$ cat config.mk
export PLATFORM = asap7
export DESIGN_NAME = instr_sequencer
export DESIGN_NICKNAME = d
export VERILOG_FILES = /design/src/rtl/instr_sequencer.sv
export SDC_FILE = /design/constraint.sdc
export NUM_CORES = 1
export LEC_CHECK = 0
export BUFFER_PORTS_ARGS = -buffer_cell BUFx2_ASAP7_75t_R
export CELL_PAD_IN_SITES_DETAIL_PLACEMENT = 1
export CELL_PAD_IN_SITES_GLOBAL_PLACEMENT = 1
export CORE_MARGIN = 1
export CORE_UTILIZATION = 43
export CORNER = TC
export DETAILED_ROUTE_END_ITERATION = 8
export PLACE_DENSITY_LB_ADDON = 0.1
export SLEW_MARGIN = 15
export SYNTH_ARGS = -nofsm -noshare
export SYNTH_HDL_FRONTEND = slang
export SYNTH_SLANG_ARGS = --single-unit
$ cat constraint.sdc
# times in ps, capacitances in fF
create_clock -name clk_i -period 800 [get_ports clk_i]
set_clock_uncertainty 15 [all_clocks]
set_input_delay 240 -clock clk_i [delete_from_list [all_inputs] [get_ports clk_i]]
set_output_delay 240 -clock clk_i [all_outputs]
set_load 3 [all_outputs]
$ cat src/rtl/instr_sequencer.sv
// instr_sequencer
//   Per-instruction control FSM for the bytecode core. Each instruction runs
//   through these steps:
//     fetch opcode -> fetch inline args -> pop operands -> execute ->
//     write back -> update PC.
//   The registered opcode drives an external combinational decoder. This
//   block consumes the decoder's argc/stackargs/stackwb/isgoto/iscmp outputs.
//
// Ports
//   clk_i, rst_i             clock, asynchronous active-high reset
//   start_i                  begin at RESET_PC (only honoured in IDLE/HALT)
//   prog_addr_o/prog_rd_o    program memory read; prog_data_i valid next cycle
//   opcode_o                 registered opcode to the decoder
//   argc_i .. iscmp_i        decoder results for opcode_o
//   cmp_true_i               branch condition, valid with exec_done_i
//   arg_o                    inline argument bytes, big-endian
//   stack_*                  operand stack status and pop/push strobes
//   opnd0_o..opnd2_o         popped operands (opnd0 = last popped)
//   exec_start_o/exec_done_i execution-unit handshake; exec_result_i is pushed
//   busy_o, halted_o, error_o  status; error is sticky until rst or start
module instr_sequencer #(
  parameter int              PC_W     = 16,
  parameter logic [PC_W-1:0] RESET_PC = '0
) (
  input  logic            clk_i,
  input  logic            rst_i,
  input  logic            start_i,
  output logic [PC_W-1:0] prog_addr_o,
  output logic            prog_rd_o,
  input  logic [7:0]      prog_data_i,
  output logic [7:0]      opcode_o,
  input  logic [1:0]      argc_i,
  input  logic [1:0]      stackargs_i,
  input  logic            stackwb_i,
  input  logic            isgoto_i,
  input  logic            iscmp_i,
  input  logic            cmp_true_i,
  output logic [15:0]     arg_o,
  input  logic [31:0]     stack_top_i,
  input  logic            stack_empty_i,
  input  logic            stack_full_i,
  output logic            stack_pop_o,
  output logic            stack_push_o,
  output logic [31:0]     push_data_o,
  output logic [31:0]     opnd0_o,
  output logic [31:0]     opnd1_o,
  output logic [31:0]     opnd2_o,
  output logic            exec_start_o,
  input  logic            exec_done_i,
  input  logic [31:0]     exec_result_i,
  output logic            busy_o,
  output logic            halted_o,
  output logic            error_o
);

  typedef enum logic [3:0] {
    S_IDLE, S_FETCH, S_LATCH, S_AFETCH, S_ALATCH, S_POP, S_EXEC, S_WB, S_HALT
  } state_t;

  localparam logic [PC_W-1:0] PC_ONE = PC_W'(1);

  state_t          state_q, cur;
  logic            disp_q;      // first cycle after LATCH: route on decoder
  logic [PC_W-1:0] pc_q, ipc_q;
  logic [7:0]      opcode_q;
  logic [15:0]     arg_q;
  logic [31:0]     opnd0_q, opnd1_q, opnd2_q;
  logic [1:0]      cnt_q;
  logic            exec_wait_q, cmp_q, error_q;

  logic [1:0]      argc_eff;
  logic [31:0]     arg_sx;
  logic [PC_W-1:0] pc_br;
  logic            take_br;

  // The opcode is only registered at the end of LATCH, so the decoder result
  // is not known until the cycle after. That cycle acts directly as the
  // first AFETCH, POP or EXEC cycle, which keeps the minimum instruction
  // latency at FETCH, LATCH, EXEC, WB.
  always_comb begin
    argc_eff = (argc_i == 2'd3) ? 2'd2 : argc_i;
    cur      = state_q;
    if (disp_q) begin
      if (argc_eff != 2'd0)         cur = S_AFETCH;
      else if (stackargs_i != 2'd0) cur = S_POP;
      else                          cur = S_EXEC;
    end
  end

  assign arg_sx  = {{16{arg_q[15]}}, arg_q};
  assign pc_br   = ipc_q + arg_sx[PC_W-1:0];
  assign take_br = isgoto_i | (iscmp_i & cmp_q);

  assign prog_addr_o  = pc_q;
  assign prog_rd_o    = (cur == S_FETCH) || (cur == S_AFETCH);
  assign stack_pop_o  = (cur == S_POP) && !stack_empty_i;
  assign stack_push_o = (cur == S_WB) && stackwb_i && !stack_full_i;
  assign exec_start_o = (cur == S_EXEC) && !exec_wait_q;
  assign push_data_o  = exec_result_i;
  assign opcode_o     = opcode_q;
  assign arg_o        = arg_q;
  assign opnd0_o      = opnd0_q;
  assign opnd1_o      = opnd1_q;
  assign opnd2_o      = opnd2_q;
  assign busy_o       = (cur != S_IDLE) && (cur != S_HALT);
  assign halted_o     = (cur == S_HALT);
  assign error_o      = error_q;

  always_ff @(posedge clk_i or posedge rst_i) begin
    if (rst_i) begin
      state_q     <= S_IDLE;
      disp_q      <= 1'b0;
      pc_q        <= RESET_PC;
      ipc_q       <= RESET_PC;
      opcode_q    <= 8'h00;
      arg_q       <= 16'h0000;
      opnd0_q     <= 32'h0;
      opnd1_q     <= 32'h0;
      opnd2_q     <= 32'h0;
      cnt_q       <= 2'd0;
      exec_wait_q <= 1'b0;
      cmp_q       <= 1'b0;
      error_q     <= 1'b0;
    end else begin
      state_q <= cur;
      disp_q  <= 1'b0;
      case (cur)
        S_IDLE, S_HALT: begin
          if (start_i) begin
            state_q <= S_FETCH;
            pc_q    <= RESET_PC;
            error_q <= 1'b0;
          end
        end
        S_FETCH: begin
          ipc_q   <= pc_q;
          state_q <= S_LATCH;
        end
        S_LATCH: begin
          opcode_q <= prog_data_i;
          pc_q     <= pc_q + PC_ONE;
          arg_q    <= 16'h0000;
          cnt_q    <= 2'd0;
          // Return opcodes end the program.
          if (prog_data_i inside {8'hac, 8'hb0, 8'hb1}) begin
            state_q <= S_HALT;
          end else begin
            state_q <= S_AFETCH;
            disp_q  <= 1'b1;
          end
        end
        S_AFETCH: state_q <= S_ALATCH;
        S_ALATCH: begin
          arg_q <= {arg_q[7:0], prog_data_i};
          pc_q  <= pc_q + PC_ONE;
          if ((cnt_q + 2'd1) < argc_eff) begin
            cnt_q   <= cnt_q + 2'd1;
            state_q <= S_AFETCH;
          end else begin
            cnt_q   <= 2'd0;
            state_q <= (stackargs_i != 2'd0) ? S_POP : S_EXEC;
          end
        end
        S_POP: begin
          if (stack_empty_i) begin
            error_q <= 1'b1;
            state_q <= S_HALT;
          end else begin
            opnd2_q <= opnd1_q;
            opnd1_q <= opnd0_q;
            opnd0_q <= stack_top_i;
            if ((cnt_q + 2'd1) == stackargs_i) begin
              cnt_q   <= 2'd0;
              state_q <= S_EXEC;
            end else begin
              cnt_q <= cnt_q + 2'd1;
            end
          end
        end
        S_EXEC: begin
          exec_wait_q <= 1'b1;
          if (exec_done_i) begin
            cmp_q       <= cmp_true_i;
            exec_wait_q <= 1'b0;
            state_q     <= S_WB;
          end
        end
        S_WB: begin
          if (stackwb_i && stack_full_i) begin
            error_q <= 1'b1;
            state_q <= S_HALT;
          end else begin
            if (take_br) pc_q <= pc_br;
            state_q <= S_FETCH;
          end
        end
        default: state_q <= S_IDLE;
      endcase
    end
  end

endmodule
$ cat asap7_excerpts/config.mk
# Excerpt of asap7/config.mk
# A value set with ?= is a default, which the design's own settings replace.
export DONT_USE_CELLS          = *x1p*_ASAP7* *xp*_ASAP7*
export DONT_USE_CELLS          += SDF* ICG*
export IO_PLACER_H             ?= M4
export IO_PLACER_V             ?= M5
export MIN_ROUTING_LAYER       ?= M2
export MIN_CLK_ROUTING_LAYER   ?= M4
export MAX_ROUTING_LAYER       ?= M7
$ cat asap7_excerpts/tech.lef
# Excerpt of asap7/lef/asap7_tech_1x_201209.lef
LAYER M1
  TYPE ROUTING ;
  DIRECTION VERTICAL ;
  PITCH 0.036 ;
  WIDTH 0.018 ;
END M1
LAYER M2
  TYPE ROUTING ;
  DIRECTION HORIZONTAL ;
  WIDTH 0.018 ;
  PITCH 0.045 0.036 ;
END M2
LAYER M3
  TYPE ROUTING ;
  DIRECTION VERTICAL ;
  PITCH 0.036 ;
  WIDTH 0.018 ;
END M3
LAYER M4
  TYPE ROUTING ;
  DIRECTION HORIZONTAL ;
  PITCH 0.048 ;
  WIDTH 0.024 ;
END M4
LAYER M5
  TYPE ROUTING ;
  DIRECTION VERTICAL ;
  PITCH 0.048 ;
  WIDTH 0.024 ;
END M5
LAYER M6
  TYPE ROUTING ;
  DIRECTION HORIZONTAL ;
  PITCH 0.064 ;
  WIDTH 0.032 ;
END M6
LAYER M7
  TYPE ROUTING ;
  DIRECTION VERTICAL ;
  PITCH 0.064 ;
  WIDTH 0.032 ;
  TYPE ROUTING ;
  DIRECTION VERTICAL ;
END M7
# Excerpt of asap7/lef/asap7sc7p5t_28_R_1x_220121a.lef
SITE asap7sc7p5t
  CLASS CORE ;
  SIZE 0.054 BY 0.270 ;
END asap7sc7p5t
$ cat asap7_excerpts/setRC.tcl
# Excerpt of asap7/setRC.tcl
# Resistance in kohm and capacitance in fF, per um of wire. Final timing uses extracted values instead.
set_layer_rc -layer M2 -resistance 4.62311E-02 -capacitance 1.84542E-01
set_layer_rc -layer M3 -resistance 3.63251E-02 -capacitance 1.53955E-01
set_layer_rc -layer M4 -resistance 2.03083E-02 -capacitance 1.89434E-01
set_layer_rc -layer M5 -resistance 1.93005E-02 -capacitance 1.71593E-01
set_layer_rc -layer M6 -resistance 1.18619E-02 -capacitance 1.76146E-01
set_layer_rc -layer M7 -resistance 1.25311E-02 -capacitance 1.47030E-01
set_wire_rc -signal -resistance 3.23151E-02 -capacitance 1.73323E-01
set_wire_rc -clock -resistance 5.13971E-02 -capacitance 1.44549E-01
$ cat asap7_excerpts/cells.lib
/* Excerpt of the cell library that the flow read, with its values unchanged. It holds, for a
   selection of cell families, the type with the most instances after synthesis of the first run.
   Some cells of the worst setup path after layout of the first run are included. Some of that
   path's arcs have their delay table, in full. All files have the units and conditions of the
   first. Everything else is left out. */
/* asap7/lib/NLDM/asap7sc7p5t_INVBUF_RVT_TT_nldm_220122.lib.gz */
library (asap7sc7p5t_INVBUF_RVT_TT_nldm_211120) {
  delay_model : table_lookup;
  capacitive_load_unit (1,ff);
  leakage_power_unit : "1pW";
  time_unit : "1ps";
  voltage_unit : "1V";
  input_threshold_pct_fall : 50;
  input_threshold_pct_rise : 50;
  nom_temperature : 25;
  nom_voltage : 0.7;
  output_threshold_pct_fall : 50;
  output_threshold_pct_rise : 50;
  slew_lower_threshold_pct_fall : 10;
  slew_lower_threshold_pct_rise : 10;
  slew_upper_threshold_pct_fall : 90;
  slew_upper_threshold_pct_rise : 90;
  operating_conditions (PVT_0P7V_25C) {
    process : 1;
    temperature : 25;
    voltage : 0.7;
  }
  cell (INVx1_ASAP7_75t_R) {
    area : 0.04374;
    leakage_power () {
      value : 51.1588;
    }
    pin (Y) {
      direction : output;
      function : "!A";
      max_capacitance : 46.08;
    }
    pin (A) {
      direction : input;
      capacitance : 0.619928;
    }
  }
}
/* asap7/lib/NLDM/asap7sc7p5t_OA_RVT_TT_nldm_211120.lib.gz */
library (asap7sc7p5t_OA_RVT_TT_nldm_211120) {
  cell (OA21x2_ASAP7_75t_R) {
    area : 0.10206;
    leakage_power () {
      value : 177.822;
    }
    pin (Y) {
      direction : output;
      function : "(A1 * B) + (A2 * B)";
      max_capacitance : 92.16;
    }
    pin (A1) {
      direction : input;
      capacitance : 0.554684;
    }
    pin (A2) {
      direction : input;
      capacitance : 0.584891;
    }
    pin (B) {
      direction : input;
      capacitance : 0.572654;
    }
  }
}
/* asap7/lib/NLDM/asap7sc7p5t_SEQ_RVT_TT_nldm_220123.lib */
library (asap7sc7p5t_SEQ_RVT_TT_nldm_220123) {
  cell (DFFASRHQNx1_ASAP7_75t_R) {
    area : 0.37908;
    leakage_power () {
      value : 288.555;
    }
    pin (QN) {
      direction : output;
      function : "IQN";
      max_capacitance : 46.08;
    }
    pin (CLK) {
      direction : input;
      capacitance : 0.462899;
    }
    pin (D) {
      direction : input;
      capacitance : 0.561679;
    }
    pin (RESETN) {
      direction : input;
      capacitance : 0.73979;
    }
    pin (SETN) {
      direction : input;
      capacitance : 1.07945;
    }
    ff (IQN,IQNN) {
      clear : "!SETN";
      clocked_on : "CLK";
      next_state : "!D";
      preset : "!RESETN";
    }
  }
}
/* asap7/lib/NLDM/asap7sc7p5t_SIMPLE_RVT_TT_nldm_211120.lib.gz */
library (asap7sc7p5t_SIMPLE_RVT_TT_nldm_211120) {
  lu_table_template (delay_template_7x7_x1) {
    variable_1 : input_net_transition;
    variable_2 : total_output_net_capacitance;
  }
  cell (AND2x4_ASAP7_75t_R) {
    area : 0.1458;
    pin (Y) {
      direction : output;
      function : "(A * B)";
      max_capacitance : 184.32;
      timing () {
        related_pin : "A";
        timing_sense : positive_unate;
        timing_type : combinational;
        cell_rise (delay_template_7x7_x1) {
          index_1 ("5, 10, 20, 40, 80, 160, 320");
          index_2 ("2.88, 5.76, 11.52, 23.04, 46.08, 92.16, 184.32");
          values ( \
            "19.0612, 22.6542, 28.9304, 40.6716, 63.6538, 109.417, 200.8", \
            "20.2724, 23.8726, 30.1487, 41.8927, 64.878, 110.643, 202.022", \
            "22.5396, 26.1256, 32.4097, 44.1391, 67.1405, 112.907, 204.301", \
            "26.273, 29.9718, 36.3177, 48.1194, 71.1089, 116.886, 208.277", \
            "31.665, 35.4162, 41.8738, 53.7463, 76.8391, 122.658, 214.038", \
            "38.6182, 42.5711, 49.1244, 61.0611, 84.1754, 130.051, 221.479", \
            "46.8145, 51.3175, 58.1723, 70.2715, 93.3715, 139.166, 231.21" \
          );
        }
      }
    }
    pin (A) {
      direction : input;
      capacitance : 1.02282;
    }
    pin (B) {
      direction : input;
      capacitance : 0.986417;
    }
  }
  cell (NOR3x1_ASAP7_75t_R) {
    area : 0.16038;
    pin (Y) {
      direction : output;
      function : "(!A * !B * !C)";
      max_capacitance : 46.08;
      timing () {
        related_pin : "C";
        timing_sense : negative_unate;
        timing_type : combinational;
        cell_rise (delay_template_7x7_x1) {
          index_1 ("5, 10, 20, 40, 80, 160, 320");
          index_2 ("0.72, 1.44, 2.88, 5.76, 11.52, 23.04, 46.08");
          values ( \
            "12.0321, 14.9202, 20.6412, 31.9826, 54.6445, 99.9219, 190.471", \
            "13.4877, 16.3987, 22.1315, 33.496, 56.1816, 101.453, 191.986", \
            "15.7965, 18.8082, 24.5645, 35.9626, 58.6517, 103.944, 194.475", \
            "18.843, 22.2497, 28.55, 40.202, 62.868, 108.166, 198.748", \
            "22.5935, 26.7052, 34.0624, 47.1156, 70.664, 116.181, 206.668", \
            "26.2197, 31.7425, 41.047, 56.7004, 83.5172, 131.497, 222.119", \
            "27.927, 35.6728, 48.6768, 69.0319, 101.833, 156.705, 252.685" \
          );
        }
      }
    }
    pin (A) {
      direction : input;
      capacitance : 1.31584;
    }
    pin (B) {
      direction : input;
      capacitance : 1.27821;
    }
    pin (C) {
      direction : input;
      capacitance : 1.2352;
    }
  }
}
Cells and area after synthesis of the first run, for the excerpt's cell types
cells by type
  cell                           number  area (µm²)
  INVx1                          163     7.130
  DFFASRHQNx1                    162     61.411
  OA21x2                         138     14.084
  NOR3x1                         2       0.321
  AND2x4                         1       0.146
  types not in the excerpt (33)  448     44.192
  total                          914     127.283

Cell delays on the worst setup path of the routed design of the first run
Extracted parasitics: loads include the wires, and delays are computed at the effective capacitance, not at the whole load.

start of the path
  kind = input -> output
  input arrival = 240.0 ps

arc by arc
  cell     pins    edges         input wire delay (ps)  slew at the input (ps)  fanout  load capacitance (fF)  cell delay (ps)
  BUFx2    A -> Y  fall -> fall  0.0                    0.1                     4       3.13                   20.2
  NOR3x1   C -> Y  fall -> rise  0.1                    15.4                    6       4.85                   31.1
  AO31x2   B -> Y  rise -> rise  0.3                    68.7                    4       3.24                   46.1
  AND2x4   A -> Y  rise -> rise  0.2                    22.8                    22      16.19                  35.1
  NAND2x1  A -> Y  rise -> fall  3.9                    46.2                    2       1.96                   18.9
  INVx1    A -> Y  fall -> rise  0.1                    20.5                    2       1.46                   15.4
  BUFx2    A -> Y  rise -> rise  0.1                    18.0                    1       3.35                   25.7

end of the path
  data arrival time = 437.6 ps
  required time = 545.0 ps
  slack = 107.4 ps

==> impl_metrics.tcl, run 1 <==
set metrics [dict create \
    synth.top_cell.area_share 0.482 \
    grt_pass1_wl_mm 4.58 \
    post_layout_nonfiller_instances 1351 \
    clockRootBuffer "BUFx4" \
    cts_setup_buffers 0 \
    cp.arrival_ps 438 \
    nets 1301 \
    relSlewSlack 0.291 \
    max_freq_mhz 1440 \
    num_io_pins 261 \
    synthArstFlopShare 1.00 \
    timing.critical_path.required_ps 545 \
    area_growth_pct 19.5 \
    cts_sinks 162 \
    peakVddDrop_mv 3.36 \
    drc 0 \
    p_int_mw 1.01 \
    timing_hold_violations_final 0 \
    end_kind "primary output" \
    synth_commonest_cells "INVx1, DFFASRHQNx1, OA21x2" \
    rsz0062_at_grt "false" \
    cp_max_fo 22 \
    postCtsHoldBufs 0 \
    period_needed_ps 693 \
    cts_inserted_buffers 17 \
    postLayoutCellArea_um2 152 \
    diodes 0 \
    grt.overflow.total 0 \
    syn_avg_cell_area_um2 0.139 \
    synth_top_flop_cell "DFFASRHQNx1" \
    yosysTopAreaCell "DFFASRHQNx1" \
    dp.cells 1320 \
    synth_cell_types 38 \
    cap_violations 0 \
    drive_gt1_frac 0.380 \
    comb_power_share 0.589 \
    tritoncts "built" \
    maxSlewViolCount 0 \
    wl_m3_mm 1.38 \
    first_pass_iters 4 \
    tns_ps 0 \
    yosysMostFrequentCell "INVx1" \
    ys_top_cells_by_area "DFFASRHQNx1, OA21x2, AO21x1" \
    die-height_um 19.2 \
    p_total_mw 1.69 \
    gp_congestion 0.548 \
    p_seq_frac 0.294 \
    num_vias 9391 \
    whs_ps 43.5 \
    cts.path.max_buffers 2 \
    syn_inst 914 \
    synth-seq-cells 162 \
    drt-total-wl_mm 2.95 \
    die_w_um 19.2 \
    grt_pass1_vias 8820 \
    power_frac_clock 0.118 \
    grt_util_all_layers 0.0978 \
    wl_m4_um 261 \
    path_class "in -> out" \
    core-area_um2 292 \
    hpwl_mm 2.10 \
    min-delay-path-class "reg -> reg" \
    clock_latency_ps 85 \
    detail-route-antenna-nets 0 \
    rows 63 \
    syn_area_um2 127 \
    wl_per_cell_um 2.18 \
    dpl_worst_slack_ps 109 \
    p_per_area_nw_per_um2 11100 \
    postLayoutCoreUtil 0.521 \
    dieArea_um2 369 \
    yosysSeqAreaShare 0.482 \
    p_sw_frac 0.404 \
    grt_max_degree 99 \
    outcome "complete, no violations" \
    cts_max_level 4 \
    clk_pin_slew_ps 16 \
    initial_core_util 0.436 \
    fin_ws_ps 107 \
    p_sw_mw 0.681 \
    wl_m2_mm 1.17 \
    via_per_inst 6.95 \
    setup_viol 0 \
    ctsResizeCount 0 \
    port_buffers 196 \
    tightest_slew_ps 227 \
    p_leak_nw 101 \
    start_kind "input pin" \
    drt_iter0_markers 262 \
    dpl_cell_area_um2 147 \
    yosysWarnings 1 \
    finalCritPeriodShare 0.866 \
]
-- cells in the final DEF (no fill, tap or decap), drive strengths merged, types with 5 or more instances in the layout --
master / Yosys / final
OR4: 6 / 6
NAND2: 39 / 39
OAI21: 6 / 6
NOR2: 15 / 15
OR2: 22 / 22
XOR2: 16 / 16
AND2: 15 / 15
MAJ: 15 / 15
DFFASRHQN: 162 / 162
INV: 163 / 170
BUF: 83 / 226
AO32: 30 / 30
OA211: 5 / 5
AND4: 7 / 7
AO21: 121 / 121
TIEHI: 1 / 162
XNOR2: 16 / 16
AND3: 11 / 11
OR3: 13 / 13
OA21: 138 / 138
AO22: 9 / 9
-- metal layers --
metal,up-vias,global-route usage
M1,3431,-
M2,5280,0.225
M3,476,0.187
M4,200,0.0365
M5,4,0.0337
M6,0,0.000512
M7,-,0
-- worst paths after layout --
kind	cells past startpoint	end	startpoint	slack, ps
min reg2reg	1	prog_addr_o[15]	prog_addr_o[15]	44
max in group asynchronous	3	exec_wait_q	rst_i	486
min in group asynchronous	2	opnd2_o[16]	rst_i	153
min	1	prog_addr_o[15]	prog_addr_o[15]	44
max	7	stack_pop_o	argc_i[1]	107
max reg2reg	6	prog_addr_o[12]	disp_q	334
-- state kept, by name, indices dropped and copies added, names as in the netlist --
signal       flops
disp_q           1
opnd2_o         32
prog_addr_o     16
cmp_q            1
state_q          4
ipc_q           16
arg_o           16
opcode_o         8
cnt_q            2
opnd0_o         32
exec_wait_q      1
error_o          1
opnd1_o         32
-- kinds of logic (layout without fill, tap and decap cells) --
group | count (synthesis) | count (layout) | synth area share
DFF | 162 | 162 | 0.482
adders and majority gates | 16 | 16 | 0.0171
buffers and inverters | 246 | 396 | 0.104
AOI/OAI and AO/OA | 324 | 324 | 0.261
other | 1 | 162 | 0.000344
xor gates and xnor gates | 32 | 32 | 0.0404
and+or+nand+nor | 133 | 133 | 0.0952
-- worst max-delay path, cell delays in order --
cell	delay (ps)
BUFx2	20
NOR3x1	31
AO31x2	46
AND2x4	35
NAND2x1	19
INVx1	15
BUFx2	26
-- power by group through the flow --
stage,logic [mW],registers [mW],clock network [mW]
finish,0.993,0.495,0.199
global route,1.04,0.502,0.209
CTS,1.00,0.496,0.201
detailed placement,0.997,0.501,0
global placement,0.990,0.500,0
floorplan,0.825,0.488,0
-- layout make-up --
class / instances / area (um^2)
clock inverters: 7 / 0.642
repair buffers: 203 / 15.5
fillers: 2088 / 140
flip-flops and latches: 162 / 61.4
clock buffers: 23 / 4.04
tie cells: 162 / 7.09
multi-input cells: 505 / 52.6
well taps: 126 / 3.67
inverters: 163 / 7.17
Power figures use the tool's default switching activity.
==> run 2: changes to the inputs <==
--- a/config.mk
+++ b/config.mk
@@ -12,6 +12,7 @@
 export CORE_UTILIZATION = 43
 export CORNER = TC
 export DETAILED_ROUTE_END_ITERATION = 8
+export GPL_TIMING_DRIVEN = 0
 export PLACE_DENSITY_LB_ADDON = 0.1
 export SLEW_MARGIN = 15
 export SYNTH_ARGS = -nofsm -noshare
==> run 2 against run 1 <==
Effect of this change:
- via count up 5.9%
- clock power rose by 8%
- cell count up 8.4%
- critical path type unchanged
==> impl_metrics.tcl, run 2 (same netlist as run 1, synthesis figures left out) <==
set metrics [dict create \
    max_freq_mhz 1300 \
    hpwl_mm 2.63 \
    setup_viol 0 \
    drive_gt1_frac 0.434 \
    dp.cells 1433 \
    cap_violations 0 \
    core-area_um2 292 \
    rsz0062_at_grt "false" \
    cts_inserted_buffers 17 \
    cts_max_level 4 \
    grt_max_degree 44 \
    cts_sinks 162 \
    dieArea_um2 369 \
    p_per_area_nw_per_um2 10800 \
    path_class "in -> out" \
    initial_core_util 0.436 \
    grt_pass1_vias 9504 \
    grt.overflow.total 0 \
    maxSlewViolCount 0 \
    seq_area_um2 61.4 \
    grt_pass1_wl_mm 5.07 \
    tritoncts "built" \
    fin_ws_ps 31.3 \
    relSlewSlack 0.739 \
    cp.arrival_ps 514 \
    drt_iter0_markers 184 \
    p_leak_nw 112 \
    min-delay-path-class "reg -> reg" \
    start_kind "input pin" \
    num_vias 9947 \
    cp_max_fo 10 \
    multi_input_area_um2 52.7 \
    p_total_mw 1.75 \
    clock_latency_ps 87 \
    outcome "complete, no violations" \
    tightest_slew_ps 83.5 \
    cts.path.max_buffers 2 \
    rows 63 \
    dpl_cell_area_um2 156 \
    fillers 2179 \
    clk_pin_slew_ps 18 \
    final_cell_mix "BUFx2, INVx1, DFFASRHQNx1, TIEHIx1, OA21x2" \
    clockRootBuffer "BUFx4" \
    drt-total-wl_mm 3.36 \
    postLayoutCoreUtil 0.554 \
    period_needed_ps 769 \
    first_pass_iters 3 \
    via_per_inst 6.79 \
    grt_util_all_layers 0.110 \
    area_growth_pct 27.2 \
    port_buffers 228 \
    gp_congestion 0.570 \
    nets 1413 \
    finalCritPeriodShare 0.961 \
    diodes 0 \
    timing.critical_path.required_ps 545 \
    postLayoutCellArea_um2 162 \
    post_layout_nonfiller_instances 1465 \
    wl_per_cell_um 2.29 \
    drc 0 \
    timing_hold_violations_final 0 \
    layout_commonest_cell "BUFx2" \
    num_io_pins 261 \
    peakVddDrop_mv 3.48 \
    detail-route-antenna-nets 0 \
    die-height_um 19.2 \
    dpl_worst_slack_ps 13.1 \
    die_w_um 19.2 \
    end_kind "primary output" \
]
## run 2: critical path: stages
cell and delay (ps):
BUFx2 19, NOR2x1 29, OA21x2 42, NOR2x1 42, NAND2x2 43, BUFx2 46
INVx1 18, BUFx2 27
## run 2: final cells by class
class                   instances  share of cell area
repair buffers                232               0.113
well taps                     126              0.0227
multi-input cells             505               0.325
inverters                     163              0.0443
flip-flops and latches        162               0.379
tie cells                     162              0.0438
clock buffers                  19              0.0230
clock inverters                13              0.0116
plain buffers                  83              0.0375
## run 2: path summary, 6_finish.rpt
path	from	slack, ps	depth (start not counted)	to
worst max-delay path	stackargs_i[0]	31	8	stack_pop_o
worst min-delay path	prog_addr_o[15]	42	1	prog_addr_o[15]
worst max register to register	disp_q	395	8	prog_addr_o[13]
worst min register to register	prog_addr_o[15]	42	1	prog_addr_o[15]
max in group asynchronous	rst_i	464	5	arg_o[13]
min in group asynchronous	rst_i	139	2	opnd2_o[16]
## run 2: per-stage QoR
stage / hold WS, ps / TNS (ps)
finish: 42.2 / 0
detailed placement: 42.7 / 0
global route: 44.3 / 0
floorplan: 40.2 / 0
CTS: 42.4 / 0
global placement: 42.9 / -7526
## run 2: power by group
part | switching, mW | internal (mW) | total (mW)
Combinational | 0.539 | 0.508 | 1.05
Clock | 0.108 | 0.107 | 0.215
Sequential | 0.0741 | 0.419 | 0.493
## run 2: repair_timing
item | 4_1_cts | 5_1_grt
endpoints found under the setup margin | 0 | 1
setup buffers | 0 | 0
gates resized for setup | 0 | 1
hold buffers | 0 | 0
## run 2: layer usage
metal | vias up | part of all wire | global-route usage | wire, um
M1 | 3658 | - | - | -
M2 | 5549 | 0.39 | 0.253 | 1300
M3 | 579 | 0.47 | 0.218 | 1590
M4 | 161 | 0.097 | 0.0405 | 325
M5 | 0 | 0.042 | 0.0297 | 140
M6 | 0 | 0 | 0 | 0
M7 | - | 0 | 0 | 0
==> run 3: changes to the inputs <==
--- a/config.mk
+++ b/config.mk
@@ -5,6 +5,7 @@
 export SDC_FILE = /design/constraint.sdc
 export NUM_CORES = 1
 export LEC_CHECK = 0
+export ABC_AREA = 1
 export BUFFER_PORTS_ARGS = -buffer_cell BUFx2_ASAP7_75t_R
 export CELL_PAD_IN_SITES_DETAIL_PLACEMENT = 1
 export CELL_PAD_IN_SITES_GLOBAL_PLACEMENT = 1
==> run 3 against run 2 <==
Effect of this change:
- cell count rose by 7.9%
- synthesized area grew 8.1%
- count of clock-buffer cells in the layout unchanged
- global-route usage down 0.61 points
- via count grew 2.4%
- hold slack gained 3.6 ps
- sequential power shrank 17%
- synthesized cell count increased by 12%
- combinational power is 17% lower
- critical endpoint unchanged
- largest cell class unchanged
==> impl_metrics.tcl, run 3 <==
set metrics [dict create \
    drt-total-wl_mm 3.36 \
    initial_core_util 0.440 \
    final_cell_mix "BUFx2, INVx1, DFFASRHQNx1, TIEHIx1, NOR2x1" \
    timing.critical_path.required_ps 545 \
    fin_ws_ps 26.8 \
    wl_m4_um 324 \
    drt_iter0_markers 164 \
    period_needed_ps 773 \
    grt_max_degree 53 \
    tritoncts "built" \
    rows 65 \
    outcome "complete, no violations" \
    timing_hold_violations_final 0 \
    dpl_worst_slack_ps 28.6 \
    via_per_inst 6.45 \
    postLayoutCoreUtil 0.552 \
    synth_top_flop_cell "DFFASRHQNx1" \
    p_per_area_nw_per_um2 8670 \
    yosysWarnings 1 \
    layout_commonest_cell "BUFx2" \
    port_buffers 228 \
    cts_max_level 4 \
    clock_latency_ps 88 \
    ys_top_cells_by_area "DFFASRHQNx1, NOR2x1, AO21x1" \
    relSlewSlack 0.711 \
    dpl_cell_area_um2 166 \
    synth-seq-cells 162 \
    num_vias 10200 \
    cts.path.max_buffers 2 \
    synth_comb_area_leader "simple AND/OR/NAND/NOR gates" \
    grt.overflow.total 0 \
    synth_commonest_cells "INVx1, DFFASRHQNx1, NOR2x1" \
    wl_m3_mm 1.55 \
    postLayoutCellArea_um2 173 \
    grt_pass1_wl_mm 5.11 \
    first_pass_iters 4 \
    p_leak_nw 125 \
    peakVddDrop_mv 2.21 \
    drc 0 \
    cp_max_fo 10 \
    postCtsHoldBufs 0 \
    detail-route-antenna-nets 0 \
    syn_area_um2 138 \
    synth_xor_area_frac 0.0513 \
    finalCritPeriodShare 0.966 \
    gp_congestion 0.564 \
    maxSlewViolCount 0 \
    grt_pass1_vias 9808 \
    clockRootBuffer "BUFx4" \
    synthArstFlopShare 1.00 \
    core-area_um2 313 \
    drive_gt1_frac 0.301 \
    synth-compound-area-share 0.184 \
    cts_setup_buffers 0 \
    yosysMostFrequentCell "INVx1" \
    hpwl_mm 2.71 \
    wl_per_cell_um 2.12 \
    min-delay-path-class "reg -> reg" \
    start_kind "input pin" \
    yosysTopAreaCell "DFFASRHQNx1" \
    synthAdderAreaFrac 0.00435 \
    path_class "in -> out" \
    fillers 2381 \
    cap_violations 0 \
    clk_pin_slew_ps 19 \
    whs_ps 45.8 \
    rsz0062_at_grt "false" \
    die_w_um 19.9 \
    synth_cell_types 35 \
    tightest_slew_ps 92.5 \
    cts_inserted_buffers 17 \
    dieArea_um2 395 \
    cts_sinks 162 \
    end_kind "primary output" \
    nets 1525 \
    area_growth_pct 25.4 \
    synth.top_cell.area_share 0.447 \
    max_freq_mhz 1290 \
    yosysSeqAreaShare 0.447 \
    cp.arrival_ps 518 \
    ctsResizeCount 0 \
    setup_viol 0 \
    syn_inst 1027 \
    num_io_pins 261 \
    wl_m2_mm 1.33 \
    grt_util_all_layers 0.104 \
    synth_simple_gate_area_frac 0.203 \
    die-height_um 19.9 \
    syn_avg_cell_area_um2 0.134 \
    diodes 0 \
]
[run 3: area by class of cell]
| type | count | area, um^2 | area share |
|---|---|---|---|
| Buffer | 78 | 7.01 | 0.0407 |
| Clock buffer | 19 | 3.75 | 0.0217 |
| Clock inverter | 13 | 2.42 | 0.0140 |
| Inverter | 187 | 8.31 | 0.0482 |
| Multi-Input combinational cell | 599 | 60.8 | 0.352 |
| Sequential cell | 162 | 61.4 | 0.356 |
| Tap cell | 130 | 3.79 | 0.0220 |
| Tie cell | 162 | 7.09 | 0.0411 |
| Timing Repair Buffer | 231 | 17.9 | 0.104 |
[run 3: cells by family after synthesis]
family	after synthesis
AND/OR/NAND/NOR	307
buffers and inverters	265
AO/OA/AOI/OAI	244
flip-flops	162
XOR/XNOR	44
adder cells (fa/ha/maj)	4
other	1
[run 3: path summary, 6_finish.rpt]
| check | endpoint | cells after the start | slack, ps | start |
|---|---|---|---|---|
| setup reg to reg | opnd2_o[23] | 11 | 401 | disp_q |
| min in group asynchronous | opnd2_o[7] | 2 | 150 | rst_i |
| max in group asynchronous | arg_o[7] | 4 | 470 | rst_i |
| setup / recovery | stack_pop_o | 10 | 27 | argc_i[1] |
| hold reg to reg | error_o | 1 | 46 | error_o |
| hold / removal | error_o | 1 | 46 | error_o |
[run 3: power breakdown]
part           leakage (nW)  switching, mW  internal (mW)
clock                  7.71          0.112          0.109
sequential             25.8         0.0750          0.333
combinational          91.9          0.516          0.350
[run 3: critical path, cell delays in order]
cell     delay, ps
BUFx2           19
NOR3x1          25
OAI21x1         24
INVx2           26
NAND2x2         30
NOR2x2          30
NAND2x2         48
BUFx12f         35
INVx3           10
BUFx2           24
[run 3: per-layer routing]
| metal | GRT usage | part of all wire | vias to the layer above |
|---|---|---|---|
| M1 | - | - | 3846 |
| M6 | 0 | 0 | 0 |
| M3 | 0.203 | 0.46 | 561 |
| M5 | 0.0335 | 0.046 | 0 |
| M7 | 0 | 0 | - |
| M2 | 0.235 | 0.39 | 5645 |
| M4 | 0.0398 | 0.097 | 138 |
[run 3: per-stage QoR]
step                      setup TNS (ps)  cells  power, mW
after floorplan                        0   1188       1.10
after detailed placement               0   1549       1.28
after global routing                   0   1581       1.56
after CTS                              0   1581       1.51
final                                  0   1581       1.50
after global placement             -5960   1546       1.28
